--- src/rtl/ch0re_pkg.sv ---
// Shared types and constants for the unified code/data memory arbiter.
package ch0re_pkg;

  typedef enum logic [1:0] {
    RESP_NONE   = 2'd0,
    RESP_IFETCH = 2'd1,
    RESP_DLOAD  = 2'd2
  } resp_owner_e;

  localparam int unsigned DWORD_OFFSET_BITS = 3;
  localparam int unsigned IFETCH_HALF_BIT   = 2;

endpackage

--- src/rtl/ch0re_starve_ctr.sv ---
// Saturating counter of consecutive refused fetch cycles; at_limit forces a fetch grant.
module ch0re_starve_ctr #(
  parameter int unsigned LIMIT = 4
) (
  input  logic clk,
  input  logic rst,
  input  logic inc,
  input  logic clr,
  output logic at_limit
);

  localparam int unsigned CW = (LIMIT > 0) ? $clog2(LIMIT + 1) : 1;

  logic [CW-1:0] cnt_q, cnt_d;

  assign at_limit = (cnt_q == CW'(LIMIT));

  always_comb begin
    cnt_d = cnt_q;
    if (clr) begin
      cnt_d = '0;
    end else if (inc && !at_limit) begin
      cnt_d = cnt_q + CW'(1);
    end
  end

  always_ff @(posedge clk or posedge rst) begin
    if (rst) begin
      cnt_q <= '0;
    end else begin
      cnt_q <= cnt_d;
    end
  end

endmodule

--- src/rtl/ch0re_mem_arbiter.sv ---
// Arbitrates a single-port 64-bit memory between instruction fetch and the load/store path.
module ch0re_mem_arbiter
  import ch0re_pkg::*;
#(
  parameter int unsigned MEM_ADDR_WIDTH = 10,
  parameter int unsigned STARVE_LIMIT   = 4
) (
  input  logic                      clk,
  input  logic                      rst,
  input  logic                      i_ireq_valid,
  output logic                      o_ireq_ready,
  input  logic [63:0]               i_ireq_addr,
  output logic                      o_iresp_valid,
  output logic [31:0]               o_iresp_data,
  output logic                      o_iresp_misaligned,
  input  logic                      i_dreq_valid,
  output logic                      o_dreq_ready,
  input  logic [63:0]               i_dreq_addr,
  input  logic [7:0]                i_dreq_wen,
  input  logic [63:0]               i_dreq_wdata,
  output logic                      o_dresp_valid,
  output logic [63:0]               o_dresp_data,
  output logic [MEM_ADDR_WIDTH-1:0] o_mem_addr,
  output logic [7:0]                o_mem_wen,
  output logic [63:0]               o_mem_wdata,
  input  logic [63:0]               i_mem_rdata
);

  localparam int unsigned ADDR_LSB = DWORD_OFFSET_BITS;
  localparam int unsigned ADDR_MSB = MEM_ADDR_WIDTH + DWORD_OFFSET_BITS - 1;

  logic                      igrant, dgrant, starve_hit;
  logic [MEM_ADDR_WIDTH-1:0] mem_addr_q, mem_addr_d;
  resp_owner_e               owner_q, owner_d;
  logic                      ihalf_q, ihalf_d;
  logic                      imis_q, imis_d;
  logic                      unused_addr_bits;

  assign unused_addr_bits = ^{i_ireq_addr[63:ADDR_MSB+1], i_dreq_addr[63:ADDR_MSB+1],
                              i_dreq_addr[ADDR_LSB-1:0]};

  ch0re_starve_ctr #(.LIMIT(STARVE_LIMIT)) u_starve_ctr (
    .clk      (clk),
    .rst      (rst),
    .inc      (i_ireq_valid && !igrant),
    .clr      (!i_ireq_valid || igrant),
    .at_limit (starve_hit)
  );

  // Data has priority unless fetch has been refused STARVE_LIMIT cycles in a row.
  always_comb begin
    igrant = 1'b0;
    dgrant = 1'b0;
    if (!rst) begin
      if (i_ireq_valid && (!i_dreq_valid || starve_hit)) begin
        igrant = 1'b1;
      end else if (i_dreq_valid) begin
        dgrant = 1'b1;
      end
    end
  end

  assign o_ireq_ready = igrant;
  assign o_dreq_ready = dgrant;

  // Memory address follows the grant and holds its last value when idle.
  always_comb begin
    mem_addr_d = mem_addr_q;
    if (igrant) begin
      mem_addr_d = i_ireq_addr[ADDR_MSB:ADDR_LSB];
    end else if (dgrant) begin
      mem_addr_d = i_dreq_addr[ADDR_MSB:ADDR_LSB];
    end
  end

  assign o_mem_addr  = mem_addr_d;
  assign o_mem_wen   = dgrant ? i_dreq_wen : 8'h00;
  assign o_mem_wdata = rst ? 64'h0 : i_dreq_wdata;

  // Response owner: who gets the memory read data on the next cycle.
  always_comb begin
    owner_d = RESP_NONE;
    ihalf_d = ihalf_q;
    imis_d  = imis_q;
    if (igrant) begin
      owner_d = RESP_IFETCH;
      ihalf_d = i_ireq_addr[IFETCH_HALF_BIT];
      imis_d  = |i_ireq_addr[1:0];
    end else if (dgrant && (i_dreq_wen == 8'h00)) begin
      owner_d = RESP_DLOAD;
    end
  end

  always_ff @(posedge clk or posedge rst) begin
    if (rst) begin
      owner_q    <= RESP_NONE;
      ihalf_q    <= 1'b0;
      imis_q     <= 1'b0;
      mem_addr_q <= '0;
    end else begin
      owner_q    <= owner_d;
      ihalf_q    <= ihalf_d;
      imis_q     <= imis_d;
      mem_addr_q <= mem_addr_d;
    end
  end

  always_comb begin
    o_iresp_valid      = 1'b0;
    o_iresp_data       = 32'h0;
    o_iresp_misaligned = 1'b0;
    o_dresp_valid      = 1'b0;
    o_dresp_data       = 64'h0;
    case (owner_q)
      RESP_IFETCH: begin
        o_iresp_valid      = 1'b1;
        o_iresp_data       = ihalf_q ? i_mem_rdata[63:32] : i_mem_rdata[31:0];
        o_iresp_misaligned = imis_q;
      end
      RESP_DLOAD: begin
        o_dresp_valid = 1'b1;
        o_dresp_data  = i_mem_rdata;
      end
      default: ;
    endcase
  end

endmodule

--- config.mk ---
export PLATFORM = ihp-sg13g2
export DESIGN_NAME = ch0re_mem_arbiter
export DESIGN_NICKNAME = d
export VERILOG_FILES = /design/src/rtl/ch0re_pkg.sv /design/src/rtl/ch0re_starve_ctr.sv /design/src/rtl/ch0re_mem_arbiter.sv
export SDC_FILE = /design/constraint.sdc
export NUM_CORES = 1
export LEC_CHECK = 0
export BUFFER_PORTS_ARGS = -buffer_cell sg13g2_buf_2
export CORE_MARGIN = 22
export CORE_UTILIZATION = 27
export DETAILED_ROUTE_END_ITERATION = 12
export PLACE_DENSITY = 0.81
export SKIP_CTS_REPAIR_TIMING = 1
export SLEW_MARGIN = 30
export SYNTH_ARGS = -nofsm -noshare
export SYNTH_HDL_FRONTEND = slang
export SYNTH_HIERARCHICAL = 1
export SYNTH_SLANG_ARGS = --single-unit
--- constraint.sdc ---
create_clock -name clk -period 0.95 [get_ports clk]
set_input_delay 0.0475 -clock clk [delete_from_list [all_inputs] [get_ports clk]]
set_output_delay 0.0475 -clock clk [all_outputs]
set_load 0.01 [all_outputs]
* Yosys cells after proc, flatten, opt, wreduce, memory -nomap -nowiden *
Index checks and enable logic that the tools add are counted.

storage, ports and cells
  register bits after elaboration = 17
  bits in latches = 0
  bits in writable memories = 0
  ROM bits = 0
  bits of input ports = 268
  output and inout bits = 183
  memories = 0

cells by class
  $add $sub $neg = 1
  $mul = 0
  divide/modulo/power cells = 0
  magnitude comparators = 0
  equal/unequal tests = 3
  shift-type cells = 0
  mux-type cells = 19
  bitwise operators = 0
  reductions and logical operators = 13

operator list
  kind                                                                   number
  64-bit two-way mux                                                     2
  32-bit two-way mux                                                     2
  10-bit two-way mux                                                     2
  8-bit logical NOT                                                      1
  1-bit two-way mux                                                      8
  8-bit two-way mux                                                      1
  3-bit two-way mux                                                      2
  1-bit logical AND                                                      4
  1-bit logical NOT                                                      4
  2-bit two-way mux                                                      2
  3-bit by 1-bit adder with 3-bit output, second input constant          1
  3-bit equality test, second input constant                             1
  2-bit by 1-bit equality test with 1-bit output, second input constant  1
  2-bit equality test, second input constant                             1
  1-bit logical OR                                                       2
  2-bit nonzero test                                                     1
  2-bit OR reduction                                                     1

* Depth between registers and ports, before layout *
  word-level depth = 10
  depth in mapped cells = 9
  depth with buffers taken out = 8

* Cells and area by module *
The synthesis kept the hierarchy.

by module, submodules not included
  module             instances  cells each  area each (sq um)
  ch0re_mem_arbiter  1          351         3748.2
  ch0re_starve_ctr   1          15          259.5

* Worst setup path before layout *
Ideal clock, no wire load.

  path kind = register -> register
  start point = reg u_starve_ctr.cnt_q[1]
  end point = reg u_starve_ctr.cnt_q[2]
  data arrival time = 968 ps
  slack = -139 ps
  stages on the path, launching flop included = 10
  period minus slack after synthesis = 1089 ps
  cell sequence = dfrbpq_1 nand2b_1 nor2_1 nand2b_1 and2_1 buf_2 nor2b_1 nand3_1 xor2_1 nor2_1

on the way
  word-level cells in the longest chain between the ends = 9
  elaborated cells on any way between the ends = 14

RTL lines
  item                          line                     source
  start, declared               ch0re_starve_ctr.sv:14   logic [CW-1:0] cnt_q, cnt_d;
  start signal, assigned        ch0re_starve_ctr.sv:31   cnt_q <= cnt_d;
  3-bit equality test *         ch0re_starve_ctr.sv:16   assign at_limit = (cnt_q == CW'(LIMIT));
  named net starve_hit          ch0re_mem_arbiter.sv:32  logic igrant, dgrant, starve_hit;
  1-bit logical OR *            ch0re_mem_arbiter.sv:55  if (i_ireq_valid && (!i_dreq_valid || starve_hit)) begin
  1-bit logical AND *           ch0re_mem_arbiter.sv:55
  1-bit two-way mux *           ch0re_mem_arbiter.sv:55
  1-bit two-way mux *           ch0re_mem_arbiter.sv:54  if (!rst) begin
  named net o_ireq_ready        ch0re_mem_arbiter.sv:11  output logic o_ireq_ready,
  1-bit logical NOT             ch0re_mem_arbiter.sv:45  .inc (i_ireq_valid && !igrant),
  1-bit logical AND             ch0re_mem_arbiter.sv:45
  1-bit logical AND             ch0re_starve_ctr.sv:22   end else if (inc && !at_limit) begin
  2-bit nonzero test (no line)  -

Mark *: on every way through the listed nets, which the timed path passes. The rest lies on a longest branch. The select of a mux whose other input is x is not followed.
A chain may end at the register's enable or synchronous reset.

* Worst setup path after layout *
  start point = reg u_starve_ctr.cnt_q[1]
  end point = out o_mem_addr[6]

on the way
  word-level cells in the longest chain between the ends = 7
  elaborated cells on any way between the ends = 9

RTL lines
  item                   line                     source
  3-bit equality test *  ch0re_starve_ctr.sv:16
  named net starve_hit   ch0re_mem_arbiter.sv:32
  1-bit logical OR *     ch0re_mem_arbiter.sv:55
  1-bit logical AND *    ch0re_mem_arbiter.sv:55
  1-bit two-way mux      ch0re_mem_arbiter.sv:55
  1-bit two-way mux      ch0re_mem_arbiter.sv:54
  10-bit two-way mux     ch0re_mem_arbiter.sv:71  end else if (dgrant) begin
  10-bit two-way mux *   ch0re_mem_arbiter.sv:69  if (igrant) begin
  end, declared          ch0re_mem_arbiter.sv:23  output logic [MEM_ADDR_WIDTH-1:0] o_mem_addr,

Mark *: on every way through the listed nets, which the timed path passes. The rest lies on a longest branch.

==> results.toml <==
[route]
vias = 3726
drtIter0Drc = 164
vias_per_cell = 4.83
post_drt_wl_per_cell_um = 29.4
drtAntennaViolNets = 0
drc = 0
wl_um = 22700
first_pass_iters = 4

[final_layout]
antenna_cells = 0
area.growth.synth_to_final_pct = 112
num-nets-final = 1038
fin_area_um2 = 8510
fin_util_pct = 57.9
drive_gt1_share_pct = 56.5

[place]
io_buffers = 345
post-place-ws_ns = -0.0778
post_dp_cell_area_um2 = 7530
dpl.hpwl_um = 19500
gp_congestion = 0.694

[timing]
finalCritPeriodShare_pct = 124
setup_tns_ns = -5.72
fin_ws_ns = -0.228
slew_viol_final = 0
max_slew_margin_pct = 91.2
rsz0062_at_grt = "true"
finalSetupViolCount = 66
timing.fmax_ghz = 0.849
fin_crit_ns = 1.18
finClkSkew_ns = 0.00354
tightest_slew_ns = 0.220
drv_fanout = 0
finalHoldViolCount = 0

[cts]
cts.sinks = 17
cts_inserted_buffers = 5
clk_pin_slew_ns = 0.04
clock_path_buffers = 2
htree_levels = 2
cts_tree = "built"
clk_latency_ns = 0.18
clock-root-buffer = "buf_4"

[floorplanning]
coreArea_um2 = 14700
n_tap_cell = 0
dieWidth_um = 166
die_h_um = 166
rows = 32
dieArea_um2 = 27500
io_pins = 451
start_util_pct = 27.3

[synth]
synthCells = 366
ys_ff_latch = 17
netlist_area_um2 = 4010
syn_nets = 634
synth_warnings = 4
postSynthAreaPerCell_um2 = 11.0
yosysUniqueCellTypes = 19
seq_area_frac_synth_pct = 20.8

[outcome]
violations = "negative setup slack"
status = "finished, violations left"

[global_routing]
grt_max_degree = 9
grt_use_total_pct = 9.78
antenna_found_initial = 0
grt_pass1_wl_um = 29200
grt_pass1_vias = 3562
grt.overflow.total = 0

[worst_setup_path]
cp-start-kind = "flip-flop"
setup.worst_path.end_class = "output pin"
cp.arrival_ns = 1.13
crit_type = "flip-flop to output pin"
cp_max_fo = 8
required_ns = 0.90

[pwr]
vdd_drop_max_v = 0.00437
p_per_area_nw_per_um2 = 328
leakagePower_nw = 470

[flow_run]
cap_violations = 0

[min_path]
min-delay-path-class = "input port to flip-flop"
## Yosys cell counts
master	instances	area, um2
and2_1	75	680
buf_1	20	145
nor2_1	4	29.0
a22oi_1	10	108
buf_2	14	127
nor4_1	2	21.8
a21o_1	10	127
nor2b_2	1	12.7
xor2_1	2	29.0
and3_1	11	140
dfrbpq_1	17	833
nand2b_1	38	345
nor2b_1	67	608
a21oi_1	35	318
mux2_1	1	18.1
nand2_1	34	247
inv_1	13	70.8
nand3_1	1	9.07
nand3b_1	11	140
## logic make-up after synthesis
group / count (synthesis) / synth area share (%)
simple gates: 244 / 55.7
compound gates: 55 / 13.8
buf+inv: 47 / 8.56
flops: 17 / 20.8
xor+xnor: 2 / 0.724
mux: 1 / 0.453
## stage by stage
step / hold WS [ns] / power [mW] / cells
6_report: 0.0532 / 2.79 / 771
5_1_grt: 0.0460 / 2.92 / 771
4_1_cts: 0.0536 / 2.64 / 752
3_5_place_dp: 0.242 / 2.26 / 744
3_3_place_gp: 0.239 / 2.24 / 744
2_1_floorplan: 0.158 / 1.61 / 366
## cell type report
cell class / count / area, um2
fill: 848 / 6180
timing repair buffer: 431 / 4490
multi-input combinational: 302 / 3020
sequential: 17 / 836
inverter: 13 / 76.2
clock buffer: 5 / 72.6
clock inverter: 3 / 16.3
## worst max-delay path, stage by stage (launching register included)
cell and delay, ns:
dfrbpq_2 0.19, nand2b_1 0.11, nor2_2 0.08, nand2b_2 0.12
buf_8 0.09, buf_1 0.08, a22oi_1 0.06, a21o_1 0.14
buf_2 0.09
## sequential cells by signal, summed over array words and instances (netlist names)
name / count
mem_addr_q: 10
u_starve_ctr/cnt_q: 3
owner_q: 2
ihalf_q: 1
imis_q: 1
## where the power goes
| group | switching, mW | total, mW | internal, mW |
|---|---|---|---|
| Clock | 0.173 | 0.376 | 0.203 |
| Combinational | 0.590 | 1.33 | 0.740 |
| Sequential | 0.0232 | 1.08 | 1.06 |
## final timing paths
kind,from,depth (start not counted),slack (ns),to
hold / removal,i_ireq_valid,3,0.05,u_starve_ctr/cnt_q[2]$_DFFE_PP0P_
setup / recovery,u_starve_ctr/cnt_q[1]$_DFFE_PP0P_,8,-0.23,o_mem_addr[6]
max in group asynchronous,rst,3,0.54,mem_addr_q[5]$_DFF_PP0_
setup reg to reg,u_starve_ctr/cnt_q[1]$_DFFE_PP0P_,8,-0.09,u_starve_ctr/cnt_q[2]$_DFFE_PP0P_
hold reg to reg,imis_q$_DFFE_PP0P_,2,0.29,imis_q$_DFFE_PP0P_
min in group asynchronous,rst,3,0.27,u_starve_ctr/cnt_q[1]$_DFFE_PP0P_
## layout by cell type (no fill, tap or decap)
cell type / instances
buf_2: 351
and2_1: 73
nor2b_1: 65
buf_1: 42
nand2b_1: 34
buf_8: 32
nand2_1: 31
a21oi_2: 26
inv_1: 15
dfrbpq_1: 15
nand3b_1: 11
and3_1: 11
a22oi_1: 10
a21o_1: 10
a21oi_1: 9
buf_4: 6
buf_16: 5
nand2b_2: 4
nand2_2: 3
nor2b_2: 3
nor2_1: 3
and2_2: 2
nor4_1: 2
dfrbpq_2: 2
xor2_1: 2
inv_4: 1
mux2_1: 1
nor2_2: 1
nand3_1: 1
## layer usage
metal   routed length, um  GRT usage, %  vias to the layer above
Metal5                  0             0                        -
Metal4                410             0                        0
Metal3              12100          19.0                       65
Metal2              10200          20.0                     1680
Metal1                  -             -                     1981
No activity file was read; power rests on OpenSTA's default activity.
